[src/rtl/run_controller.sv]
`default_nettype none
// ============================================================================
// Module      : run_controller
// Description : Load / reset / run / halt sequencer around a single-cycle
//               processor. Streams a program into instruction memory, holds
//               the CPU in reset for a settle period, releases it, and stops
//               on the all-zero halt word while counting run cycles.
//               Optional watchdog: define RUN_CTRL_WATCHDOG_EN.
// Revision    : 1.0 - initial release
// ============================================================================
module run_controller #(
    parameter int          ADDR_WIDTH     = 8,
    parameter int          RESET_CYCLES   = 20,
    parameter logic [31:0] WATCHDOG_LIMIT = 32'd100000
) (
    input  logic                  clock,
    input  logic                  reset,
    input  logic                  start,
    input  logic                  rerun,
    input  logic                  load_valid,
    output logic                  load_ready,
    input  logic [31:0]           load_data,
    input  logic                  load_last,
    input  logic [31:0]           instruction,
    output logic                  imem_we,
    output logic [ADDR_WIDTH-1:0] imem_addr,
    output logic [31:0]           imem_wdata,
    output logic                  cpu_reset,
    output logic                  busy,
    output logic                  halted,
    output logic                  timeout,
    output logic [31:0]           cycle_count
);

    typedef enum logic [2:0] {
        S_IDLE = 3'd0,
        S_LOAD = 3'd1,
        S_HOLD = 3'd2,
        S_RUN  = 3'd3,
        S_HALT = 3'd4
    } state_t;

    // Hold counter only needs to reach RESET_CYCLES-1.
    localparam int                    c_HOLD_W    = (RESET_CYCLES > 1) ? $clog2(RESET_CYCLES) : 1;
    localparam logic [c_HOLD_W-1:0]   c_HOLD_LAST = c_HOLD_W'(RESET_CYCLES - 1);
    localparam logic [ADDR_WIDTH-1:0] c_PTR_LAST  = '1;
    localparam logic [31:0]           c_HALT_WORD = 32'h0000_0000;
    localparam logic [31:0]           c_COUNT_MAX = 32'hFFFF_FFFF;

    state_t                r_state;
    state_t                w_state_next;
    logic [ADDR_WIDTH-1:0] r_ptr;
    logic [ADDR_WIDTH-1:0] w_ptr_next;
    logic [c_HOLD_W-1:0]   r_hold_cnt;
    logic [c_HOLD_W-1:0]   w_hold_next;
    logic [31:0]           r_cycle_count;
    logic [31:0]           w_cycle_next;
    logic [31:0]           w_cycle_inc;
    logic                  r_cpu_reset;
    logic                  w_accept;
`ifdef RUN_CTRL_WATCHDOG_EN
    logic                  r_timeout;
    logic                  w_timeout_next;
`endif

    assign w_accept    = load_valid & (r_state == S_LOAD);
    assign w_cycle_inc = (r_cycle_count == c_COUNT_MAX) ? r_cycle_count : r_cycle_count + 32'd1;

    // State register.
    always_ff @(posedge clock or posedge reset) begin
        if (reset) begin
            r_state <= S_IDLE;
        end else begin
            r_state <= w_state_next;
        end
    end

    // Next-state and next-datapath logic; every transition's side effects live here.
    always_comb begin
        w_state_next   = r_state;
        w_ptr_next     = r_ptr;
        w_hold_next    = r_hold_cnt;
        w_cycle_next   = r_cycle_count;
`ifdef RUN_CTRL_WATCHDOG_EN
        w_timeout_next = r_timeout;
`endif
        case (r_state)
            S_IDLE: begin
                if (start) begin
                    w_state_next = S_LOAD;
                    w_ptr_next   = '0;
                end
            end
            S_LOAD: begin
                if (w_accept) begin
                    // Pointer wraps to 0 after the last word; LOAD is left on that beat.
                    w_ptr_next = r_ptr + 1'b1;
                    if (load_last || (r_ptr == c_PTR_LAST)) begin
                        w_state_next = S_HOLD;
                        w_hold_next  = '0;
                    end
                end
            end
            S_HOLD: begin
                if (r_hold_cnt == c_HOLD_LAST) begin
                    w_state_next = S_RUN;
                    w_cycle_next = '0;
                end else begin
                    w_hold_next = r_hold_cnt + 1'b1;
                end
            end
            S_RUN: begin
                // The halt cycle itself is counted, so the increment always happens.
                w_cycle_next = w_cycle_inc;
                if (instruction == c_HALT_WORD) begin
                    w_state_next = S_HALT;
                end
`ifdef RUN_CTRL_WATCHDOG_EN
                else if (w_cycle_inc >= WATCHDOG_LIMIT) begin
                    w_state_next   = S_HALT;
                    w_timeout_next = 1'b1;
                end
`endif
            end
            S_HALT: begin
                if (start) begin
                    w_state_next   = S_LOAD;
                    w_ptr_next     = '0;
                    w_cycle_next   = '0;
`ifdef RUN_CTRL_WATCHDOG_EN
                    w_timeout_next = 1'b0;
`endif
                end else if (rerun) begin
                    w_state_next   = S_HOLD;
                    w_hold_next    = '0;
`ifdef RUN_CTRL_WATCHDOG_EN
                    w_timeout_next = 1'b0;
`endif
                end
            end
            default: begin
                w_state_next = S_IDLE;
            end
        endcase
    end

    // Datapath registers; cpu_reset is registered from the next state so it
    // toggles on exactly the edges that enter and leave RUN.
    always_ff @(posedge clock or posedge reset) begin
        if (reset) begin
            r_ptr         <= '0;
            r_hold_cnt    <= '0;
            r_cycle_count <= '0;
            r_cpu_reset   <= 1'b1;
        end else begin
            r_ptr         <= w_ptr_next;
            r_hold_cnt    <= w_hold_next;
            r_cycle_count <= w_cycle_next;
            r_cpu_reset   <= (w_state_next != S_RUN);
        end
    end

`ifdef RUN_CTRL_WATCHDOG_EN
    // Watchdog flag register.
    always_ff @(posedge clock or posedge reset) begin
        if (reset) begin
            r_timeout <= 1'b0;
        end else begin
            r_timeout <= w_timeout_next;
        end
    end

    assign timeout = r_timeout;
`else
    assign timeout = 1'b0;
`endif

    assign load_ready  = (r_state == S_LOAD);
    assign imem_we     = w_accept;
    assign imem_addr   = r_ptr;
    assign imem_wdata  = load_data;
    assign cpu_reset   = r_cpu_reset;
    assign busy        = (r_state == S_LOAD) || (r_state == S_HOLD) || (r_state == S_RUN);
    assign halted      = (r_state == S_HALT);
    assign cycle_count = r_cycle_count;

endmodule
`default_nettype wire

[config.mk]
export PLATFORM = asap7
export DESIGN_NAME = run_controller
export DESIGN_NICKNAME = d
export VERILOG_FILES = /design/src/rtl/run_controller.sv
export SDC_FILE = /design/constraint.sdc
export NUM_CORES = 1
export LEC_CHECK = 0
export BUFFER_PORTS_ARGS = -buffer_cell BUFx3_ASAP7_75t_R
export CORE_UTILIZATION = 52
export CORNER = BC
export CTS_BUF_LIST = BUFx4_ASAP7_75t_R
export DETAILED_ROUTE_END_ITERATION = 8
export PLACE_DENSITY = 0.83
export SKIP_LAST_GASP = 1
export SYNTH_ARGS = -nofsm -noshare
export SYNTH_HDL_FRONTEND = slang
export SYNTH_SLANG_ARGS = --single-unit
[constraint.sdc]
# times in ps, capacitances in fF
create_clock -name clock -period 325 [get_ports clock]
set_input_delay 16.25 -clock clock [delete_from_list [all_inputs] [get_ports clock]]
set_output_delay 16.25 -clock clock [all_outputs]
set_load 1 [all_outputs]
# Word-level counts from Yosys, hierarchy flattened
# Cells that the tools add are included.
# word_totals
regBits	49
inputBits	70
# classes
n_addsub	3
eq_ne	17
muxes	21
bitwise_logic	1
n_reduce_logical	12
# ops
op	count
$mux W32	3
$pmux W32 S3	1
$add A32 B1 Y32 const B	1
$eq A32 B32 Y1 const B	1
$logic_not A32 Y1	1
$mux W5	5
$mux W3	7
$mux W8	2
$pmux W8 S2	1
$pmux W3 S5	1
$pmux W5 S3	1
$ne A2 B2 Y1 const B	6
$add A8 B1 Y8 const B	1
$eq A8 B8 Y1 const B	1
$eq A3 B2 Y1 const B	2
$ne A2 B1 Y1 const B	3
$reduce_and A6 Y1	1
$reduce_bool A3 Y1	2
$add A5 B1 Y5 const B	1
$eq A5 B5 Y1 const B	1
$reduce_and A4 Y1	1
$eq A3 B1 Y1 const B	1
$eq A3 B3 Y1 const B	1
$logic_not A3 Y1	1
6 further kinds	8

# Depth between registers and ports, before layout
# Gate-level depths: netlist (run 1).
# depth
word_depth	6
mapped_depth	8
ltp_nobuf	5

# Worst setup path after synthesis (run 1)
# Ideal clock, no wire load.
# synth_timing
kind	register -> register
start	register r_cycle_count[26] (netlist: cycle_count[26])
end	register r_cycle_count[5] (netlist: cycle_count[5])
setup_time_ps	15.4
arrival_ps	228.8
required_ps	309.6
setup_slack_ps	80.8
path_stages_with_launch	7
n_path_buf	1
cell_sequence	DFFASRHQNx1 > OR5x1 > OR4x1 > OR4x2 > BUFx6f > OA211x2 > OAI21x1
# synth_via
elab_chain_len	3
# synth_lines
item	line_no	text
start: declaration	56	logic [31:0] r_cycle_count;
start signal: assignment	158	r_cycle_count <= w_cycle_next;
$eq A32 B32 Y1	67	assign w_cycle_inc = (r_cycle_count == c_COUNT_MAX) ? r_cycle_count : r_cycle_count + 32'd1;
$ne A2 B2 Y1 (no source line)	n/a	
$reduce_and A4 Y1 (no source line)	n/a	
# Every way passes these cells.
# A chain may end at the register's enable or synchronous reset.

# Worst setup path in the final report (run 1)
# layout_timing
start	register r_cycle_count[9] (netlist: cycle_count[9])
end	register r_cycle_count[14] (netlist: cycle_count[14])
# layout_via
elab_chain_len	3
# layout_lines
item	line_no
$add A32 B1 Y32 / $eq A32 B32 Y1 (equally long branches)	67
$mux W32 / $ne A2 B2 Y1 (equally long branches)	n/a
$pmux W32 S3 / $reduce_and A4 Y1 (equally long branches)	n/a
# Parallel ways exist; a longest one is shown, timed or not. The select of a mux whose other input is x is not followed.

==> results.json, run 1 <==
{
  "h-tree-depth": 2,
  "worst-path-max-fanout": 19,
  "p_int_w": 0.0004896,
  "insertion_delay_ps": 44,
  "synthDistinctLibCells": 32,
  "track_usage_pct": 9.125,
  "syn-mean-instance-area_um2": 0.1273,
  "place_congestion": 0.5598,
  "tns_ps": 0,
  "first_pass_iters": 4,
  "maxCapViolations": 0,
  "clk_path_buf_depth": 2,
  "ys_ff_latch": 49,
  "initial_core_util_pct": 52.92,
  "p_per_area_nw_per_um2": 15140,
  "slew_violations": 0,
  "nFillCells": 511,
  "m3_wirelength_um": 524,
  "die_w_um": 11.86,
  "ys.flop_type": "DFFASRHQNx1",
  "syn_area_um2": 50.55,
  "cts_tree": "built",
  "clock-root-buffer": "BUFx4",
  "timing.rr.start": "cycle_count[9]",
  "path_cells": "OR5x1 -> OR4x1 -> OR4x2 -> BUFx3 -> NAND2x2 -> OAI22x1",
  "ios": 148,
  "avgViaCountPerCell": 7.165,
  "peakVddDrop_v": 0.004697,
  "maxSlewHeadroom_pct": 58.45,
  "core-area_um2": 95.53,
  "clk_pin_slew_ps": 22,
  "switching_share_pct": 45.57,
  "holdCritStartpoint": "load_valid",
  "multi_input_area_um2": 24.86,
  "grt_overflow": 0,
  "hold_path.class": "primary input to flip-flop",
  "layout_setup_ws_ps": 43.52,
  "wl_m2_um": 330,
  "antennaDiodeCount": 0,
  "power_frac_clock_pct": 13.9,
  "regArea_um2": 18.57,
  "synthCells": 397,
  "critPathRequiredTime_ps": 364,
  "clock.fmax_mhz": 3553,
  "arrival_ps": 320,
  "ant_nets": 0,
  "setup_viol": 0,
  "critPathKind": "flip-flop to flip-flop",
  "num_vias": 4048,
  "power_frac_seq_pct": 34.8,
  "grt_max_degree": 40,
  "worst_setup_path_start_kind": "flip-flop",
  "synthArstFlopShare_pct": 100.0,
  "final_core_util_pct": 62.21,
  "first_global_vias": 3844,
  "wl_m4_um": 135,
  "port_buffers": 82,
  "skew_ps": 3.560,
  "yosysWarnings": 1,
  "cts_inserted_buffers": 5,
  "drt_iter0_drc": 78,
  "switching_power_w": 0.0004100,
  "grt_pass1_wl_um": 1705,
  "rsz0062_at_grt": "false",
  "post-place-ws_ps": 51.36,
  "leakagePower_nw": 30.44,
  "num_rows": 36,
  "dp_hpwl_um": 800.3,
  "finalHoldViolations": 0,
  "post_dp_cell_area_um2": 58.15,
  "startpoint": "cycle_count[9]",
  "synthToLayoutAreaGrowth_pct": 17.57,
  "slowest_delay_ps": 63,
  "post-route-min-period_ps": 281.5,
  "hold-worst-slack_ps": 3.994,
  "clkSinkCount": 49,
  "final_area_um2": 59.43,
  "critPathSlowestCell": "DFFASRHQNx1",
  "cts-resized-gates": 0,
  "wl_um": 1063,
  "end_kind": "flip-flop",
  "drcViolationCount": 0,
  "drive_gt1_share_pct": 28.40,
  "nNetsFinal": 562,
  "die_area_um2": 140.6,
  "finalCritPeriodShare_pct": 86.61,
  "ys_seq_area_share_pct": 36.75,
  "die_y_um": 11.86,
  "combPwrFrac_pct": 51.3,
  "wl_per_cell_um": 1.881,
  "run_status": "completed",
  "worstMarginPinSlew_ps": 133.0
}
critical path, delay by kind of cell (launching register included):
family	cells	cell delay, ps
and+or+nand+nor	4	166
DFF	1	63
buffers and inverters	1	27
AOI/OAI and AO/OA	1	13
cells by family after synthesis:
logic type      after synthesis  synth area share [%]
compound gates               69                 17.42
xor+xnor                      6                 1.904
buf+inv                     117                 13.90
flops                        49                 36.75
other cells                   2                0.1731
simple gates                154                 29.85
path summary, 6_finish.rpt:
| kind | endpoint | slack [ps] | cells after the start |
|---|---|---|---|
| worst max-delay path | cycle_count[14] | 44 | 6 |
| worst min-delay path | r_state[0] | 4 | 3 |
| worst max register to register | cycle_count[14] | 44 | 6 |
| worst min register to register | cycle_count[13] | 43 | 1 |
| max in group asynchronous | cpu_reset | 239 | 5 |
| min in group asynchronous | imem_addr[5] | 8 | 4 |
sequential cells by signal, indices dropped and copies added (netlist names):
| name | cells |
|---|---|
| r_hold_cnt | 5 |
| r_state | 3 |
| imem_addr | 8 |
| cpu_reset | 1 |
| cycle_count | 32 |
area by class of cell:
type	count	area share, %
Timing Repair Buffer	94	13.76
Clock inverter	3	0.4416
Inverter	63	4.637
Sequential cell	49	31.26
Tap cell	72	3.533
Multi-Input combinational cell	229	41.83
Clock buffer	5	0.8587
Tie cell	50	3.680
through the flow:
| step | cells | total power [W] |
|---|---|---|
| after CTS | 565 | 0.0008996 |
| after global placement | 550 | 0.0007684 |
| final | 565 | 0.0008996 |
| after detailed placement | 550 | 0.0007757 |
| after global routing | 565 | 0.0009321 |
| after floorplan | 445 | 0.0006813 |
layout by cell type, fill, tap and decap left out, drive strengths merged, types with 3 or more instances in the layout:
cell type	instances
BUF	99
INV	66
DFFASRHQN	49
TIEHI	49
OR3	34
OR4	27
AND3	21
OAI22	18
OAI21	13
NAND2	13
NOR2	11
OA211	11
OR5	10
AOI21	10
OR2	9
AND2	9
AO21	8
AND5	7
AND4	6
XNOR2	6
NOR3	5
AOI211	4
AOI22	3
synth_stat cells, drive strengths merged, types with 2 or more instances:
cell,instances,area (µm²)
XNOR2,6,0.9623
AOI211,4,0.6998
NOR3,5,0.8019
AND5,7,0.8165
NOR2,11,0.9623
OR2,9,0.7873
OR5,10,1.166
AOI21,10,1.166
NAND3,2,0.3208
OR3,34,2.974
AND3,21,1.837
BUF,54,4.272
AND4,6,0.6124
NAND2,13,1.196
AND2,9,0.8456
OA211,11,1.283
OR4,27,2.770
INV,63,2.756
DFFASRHQN,49,18.57
OAI22,18,2.624
OAI21,13,1.516
AO21,8,0.6998
AOI22,3,0.4374
repair_timing:
item / in CTS / in global routing
hold buffers: 7 / 0
endpoints found under the hold margin: 12 / 0
setup buffers: 0 / 0
layer usage:
layer  track usage [%]  vias up  part of all wire (%)
M1                   -     1498                     -
M2               19.09     2133                    31
M3               19.34      296                    49
M4               2.966      103                    13
M5               2.892       18                   6.6
M6              0.4591        0                  0.19
M7                   0        -                     0
power by group through the flow:
stage	Combinational, W	Clock [W]	Sequential, W
6_report	0.000462	0.000125	0.000313
5_1_grt	0.000482	0.000132	0.000318
4_1_cts	0.000460	0.000127	0.000313
3_5_place_dp	0.000458	0	0.000318
3_3_place_gp	0.000452	0	0.000316
2_1_floorplan	0.000389	0	0.000293
(Power assumes the default switching activity.)
==> run 2, diff against run 1 <==
PLACE_DENSITY = unset   (was 0.83)
PLACE_DENSITY_LB_ADDON = 0.12   (was unset)
==> results.json, run 2 (synthesis results as in run 1) <==
{
  "p_per_area_nw_per_um2": 14960,
  "insertion_delay_ps": 43,
  "worst_setup_path_start_kind": "flip-flop",
  "hold_path.class": "primary input to flip-flop",
  "dp_hpwl_um": 792.9,
  "h-tree-depth": 2,
  "clock.fmax_mhz": 3453,
  "cts-resized-gates": 0,
  "die_y_um": 11.86,
  "port_buffers": 82,
  "arrival_ps": 330,
  "num_vias": 3978,
  "die_w_um": 11.86,
  "grt_pass1_wl_um": 1699,
  "placed_cells": 552,
  "first_global_vias": 3790,
  "m3_wirelength_um": 526,
  "slew_violations": 0,
  "clkSinkCount": 49,
  "peakVddDrop_v": 0.004340,
  "drive_gt1_share_pct": 28.54,
  "finalHoldViolations": 0,
  "initial_core_util_pct": 52.92,
  "core-area_um2": 95.53,
  "cts_inserted_buffers": 5,
  "setup_viol": 0,
  "holdBufCountCts": 7,
  "maxCapViolations": 0,
  "die_area_um2": 140.6,
  "clk_pin_slew_ps": 21,
  "clock-root-buffer": "BUFx4",
  "wl_m2_um": 358,
  "final_common_cell": "BUFx3",
  "num_rows": 36,
  "skew_ps": 3.146,
  "place_congestion": 0.5536,
  "mostFrequentLayoutCells": "89 x BUFx3, 63 x INVx1, 49 x DFFASRHQNx1, 49 x TIEHIx1, 34 x OR3x1",
  "end_kind": "flip-flop",
  "worstMarginPinSlew_ps": 136.6,
  "ant_nets": 0,
  "ios": 148,
  "stdcell_count": 566,
  "synthToLayoutAreaGrowth_pct": 17.57,
  "clk_path_buf_depth": 2,
  "cts_setup_buffers": 0,
  "wl_m4_um": 97,
  "wl_per_cell_um": 1.853,
  "first_pass_iters": 6,
  "antennaDiodeCount": 0,
  "maxSlewHeadroom_pct": 57.33,
  "hold_path_depth": 3,
  "critPathKind": "flip-flop to flip-flop",
  "post-route-min-period_ps": 289.6,
  "rsz0062_at_grt": "false",
  "finalCritPeriodShare_pct": 89.10,
  "nNetsFinal": 564,
  "critPathRequiredTime_ps": 365,
  "nFillCells": 571,
  "largest_reg_flops": 32,
  "run_status": "completed",
  "drcViolationCount": 0,
  "leakagePower_nw": 30.50,
  "cts_tree": "built",
  "rr_worst_depth": 6,
  "worst-path-max-fanout": 21,
  "tns_ps": 0,
  "drt_iter0_drc": 104,
  "track_usage_pct": 9.083,
  "grt_max_degree": 30,
  "avgViaCountPerCell": 7.028,
  "grt_overflow": 0,
  "wl_um": 1049,
  "highest_layer": "M6"
}
run 2: cell types whose count changed in the layout (fill, tap and decap cells not counted), sizes merged:
cell  before  now
INV       66   65
BUF       99  101
run 2: critical path, stage by stage (launching register included):
cell         delay (ps)
DFFASRHQNx1          58
OR5x1                39
OR4x1                46
OR4x2                63
BUFx3                34
AND5x1               23
OR3x1                20
run 2: metrics by stage:
stage / total power (W) / utilization (%) / setup WS [ps] / hold slack (ps) / area [µm²]
global route: 0.0009244 / 62.21 / 27.86 / 2.270 / 59.43
finish: 0.0008890 / 62.21 / 35.44 / 3.750 / 59.43
floorplan: 0.0006813 / - / 80.82 / 21.30 / 52.65
CTS: 0.0008907 / 62.21 / 36.57 / 3.557 / 59.43
global placement: 0.0007723 / 60.99 / 42.30 / 32.52 / 58.26
detailed placement: 0.0007768 / 60.99 / 39.98 / 32.52 / 58.26
run 2: where the power goes:
group | leakage, nW | internal, W | switching [W] | total (W)
Combinational | 24.9 | 0.000217 | 0.000244 | 0.000461
Clock | 0.478 | 0.0000403 | 0.0000751 | 0.000115
Sequential | 5.07 | 0.000229 | 0.0000832 | 0.000313
run 2: final timing paths:
check	startpoint	end	slack, ps
max	cycle_count[10]	cycle_count[26]	35
min	load_valid	r_state[0]	4
max reg2reg	cycle_count[10]	cycle_count[26]	35
min reg2reg	cycle_count[13]	cycle_count[13]	42
max in group asynchronous	reset	cpu_reset	235
min in group asynchronous	reset	imem_addr[3]	12
run 2: layout make-up:
type                    instances  area (µm²)  area share (%)
multi-input cells             229       24.86           41.83
flip-flops and latches         49       18.57           31.26
repair buffers                 96       8.296           13.96
inverters                      63       2.756           4.637
tie cells                      50       2.187           3.680
well taps                      72       2.100           3.533
clock buffers                   5      0.5103          0.8587
clock inverters                 2      0.1458          0.2453
run 2: routing by layer:
layer | GRT usage, % | up-vias
M1 | - | 1501
M2 | 19.59 | 2134
M3 | 19.12 | 226
M4 | 2.850 | 97
M5 | 2.380 | 20
M6 | 0.6428 | 0
M7 | 0 | -
==> run 3, diff against run 2 <==
PLACE_DENSITY_LB_ADDON = 0.08   (was 0.12)
==> results.json, run 3 (synthesis results as in run 1) <==
{
  "wl_per_cell_um": 1.817,
  "skew_ps": 3.835,
  "cts_setup_buffers": 0,
  "avgViaCountPerCell": 7.080,
  "critPathKind": "flip-flop to flip-flop",
  "die_y_um": 11.86,
  "rr_worst_depth": 6,
  "finalHoldViolations": 5,
  "initial_core_util_pct": 52.92,
  "clock.fmax_mhz": 3398,
  "drcViolationCount": 0,
  "clkSinkCount": 49,
  "synthToLayoutAreaGrowth_pct": 17.25,
  "clk_pin_slew_ps": 23,
  "worstMarginPinSlew_ps": 134.5,
  "core-area_um2": 95.53,
  "grt_max_degree": 50,
  "tns_ps": 0,
  "p_per_area_nw_per_um2": 15030,
  "cts_tree": "built",
  "arrival_ps": 334,
  "rsz0062_at_grt": "false",
  "nNetsFinal": 561,
  "ios": 148,
  "drt_iter0_drc": 119,
  "cp-endpoint": "cycle_count[26]",
  "maxCapViolations": 0,
  "post-route-min-period_ps": 294.3,
  "critPathRequiredTime_ps": 365,
  "critPathSlowestCell": "OR4x2",
  "wl_um": 1025,
  "port_buffers": 82,
  "num_vias": 3993,
  "clk_path_buf_depth": 2,
  "hold_path.class": "primary input to asynchronous set/reset pin",
  "post_dp_cell_area_um2": 58.17,
  "startpoint": "cycle_count[10]",
  "end_kind": "flip-flop",
  "final_common_cell": "BUFx3",
  "h-tree-depth": 2,
  "r2r_end": "cycle_count[26]",
  "place_congestion": 0.5438,
  "maxSlewHeadroom_pct": 57.98,
  "cts-resized-gates": 0,
  "insertion_delay_ps": 44,
  "timing.rr.start": "cycle_count[10]",
  "hold-worst-slack_ps": -5.247,
  "mostFrequentLayoutCells": "88 x BUFx3, 63 x INVx1, 49 x DFFASRHQNx1, 49 x TIEHIx1, 34 x OR3x1",
  "die_w_um": 11.86,
  "post-place-ws_ps": 38.34,
  "peakVddDrop_v": 0.004564,
  "drive_gt1_share_pct": 28.25,
  "leakagePower_nw": 30.39,
  "worst_setup_path_start_kind": "flip-flop",
  "track_usage_pct": 8.994,
  "num_rows": 36,
  "antennaDiodeCount": 0,
  "grt_overflow": 0,
  "ant_nets": 0,
  "worst-path-max-fanout": 20,
  "run_status": "finished, violations left",
  "final_area_um2": 59.27,
  "finalCritPeriodShare_pct": 90.54,
  "first_global_vias": 3770,
  "path_cells": "OR5x1 -> OR4x1 -> OR4x2 -> BUFx3 -> AND5x1 -> OR3x1",
  "die_area_um2": 140.6,
  "grt_pass1_wl_um": 1684,
  "p_total_w": 0.0008908,
  "slowest_delay_ps": 63,
  "regToRegSetupSlack_ps": 31,
  "largest_reg_flops": 32,
  "dp_hpwl_um": 774.1,
  "first_pass_iters": 4,
  "cts_inserted_buffers": 5,
  "violations": "hold timing",
  "layout_setup_ws_ps": 30.75,
  "clock-root-buffer": "BUFx4",
  "setup_viol": 0,
  "slew_violations": 0
}
run 3: changes by cell type in the layout (fill, tap and decap cells not counted):
| cell | change |
|---|---|
| BUFx2 | -2 |
| BUFx3 | -1 |
| INVx3 | +1 |
run 3: area by class of cell:
type,instances,area (µm²)
fillers,566,36.26
multi-input cells,229,24.86
flip-flops and latches,49,18.57
repair buffers,93,8.063
inverters,63,2.756
tie cells,50,2.187
well taps,72,2.100
clock buffers,5,0.5103
clock inverters,3,0.2187
run 3: per-stage QoR:
step / utilization (%) / instances
2_1_floorplan: - / 445
3_3_place_gp: 60.90 / 551
3_5_place_dp: 60.90 / 551
4_1_cts: 62.04 / 564
5_1_grt: 62.04 / 564
6_report: 62.04 / 564
run 3: metal layers:
metal	routed length [µm]	track usage, %
M2	340	18.87
M3	506	18.83
M4	102	3.082
M5	73	3.072
M6	1	0.2296
M7	0	0
run 3: how the worst min path moves through the flow:
stage,start,depth (start not counted),to
2_1_floorplan,start,2,r_state[2]
3_3_place_gp,load_data[11],0,imem_wdata[11]
3_5_place_dp,load_data[11],0,imem_wdata[11]
4_1_cts,reset,3,imem_addr[3]
5_1_grt,reset,3,imem_addr[6]
6_report,reset,3,imem_addr[5]
run 3: report_power, final:
group	leakage [nW]	total [W]	internal (W)	switching, W
registers	5.07	0.000311	0.000229	0.0000820
logic	24.8	0.000459	0.000216	0.000243
clock network	0.527	0.000120	0.0000419	0.0000783
total	30.4	0.000891	0.000488	0.000403
run 3: what timing repair did:
action / CTS / global route
hold buffers: 5 / 0
hold endpoints to repair: 2 / 0
setup endpoints to repair: 0 / 0
run 3: critical path: cells and delay by family, from the launching register on:
family,cells,cell delay (ps)
buffers and inverters,1,34
flip-flops,1,58
AND/OR/NAND/NOR,5,191
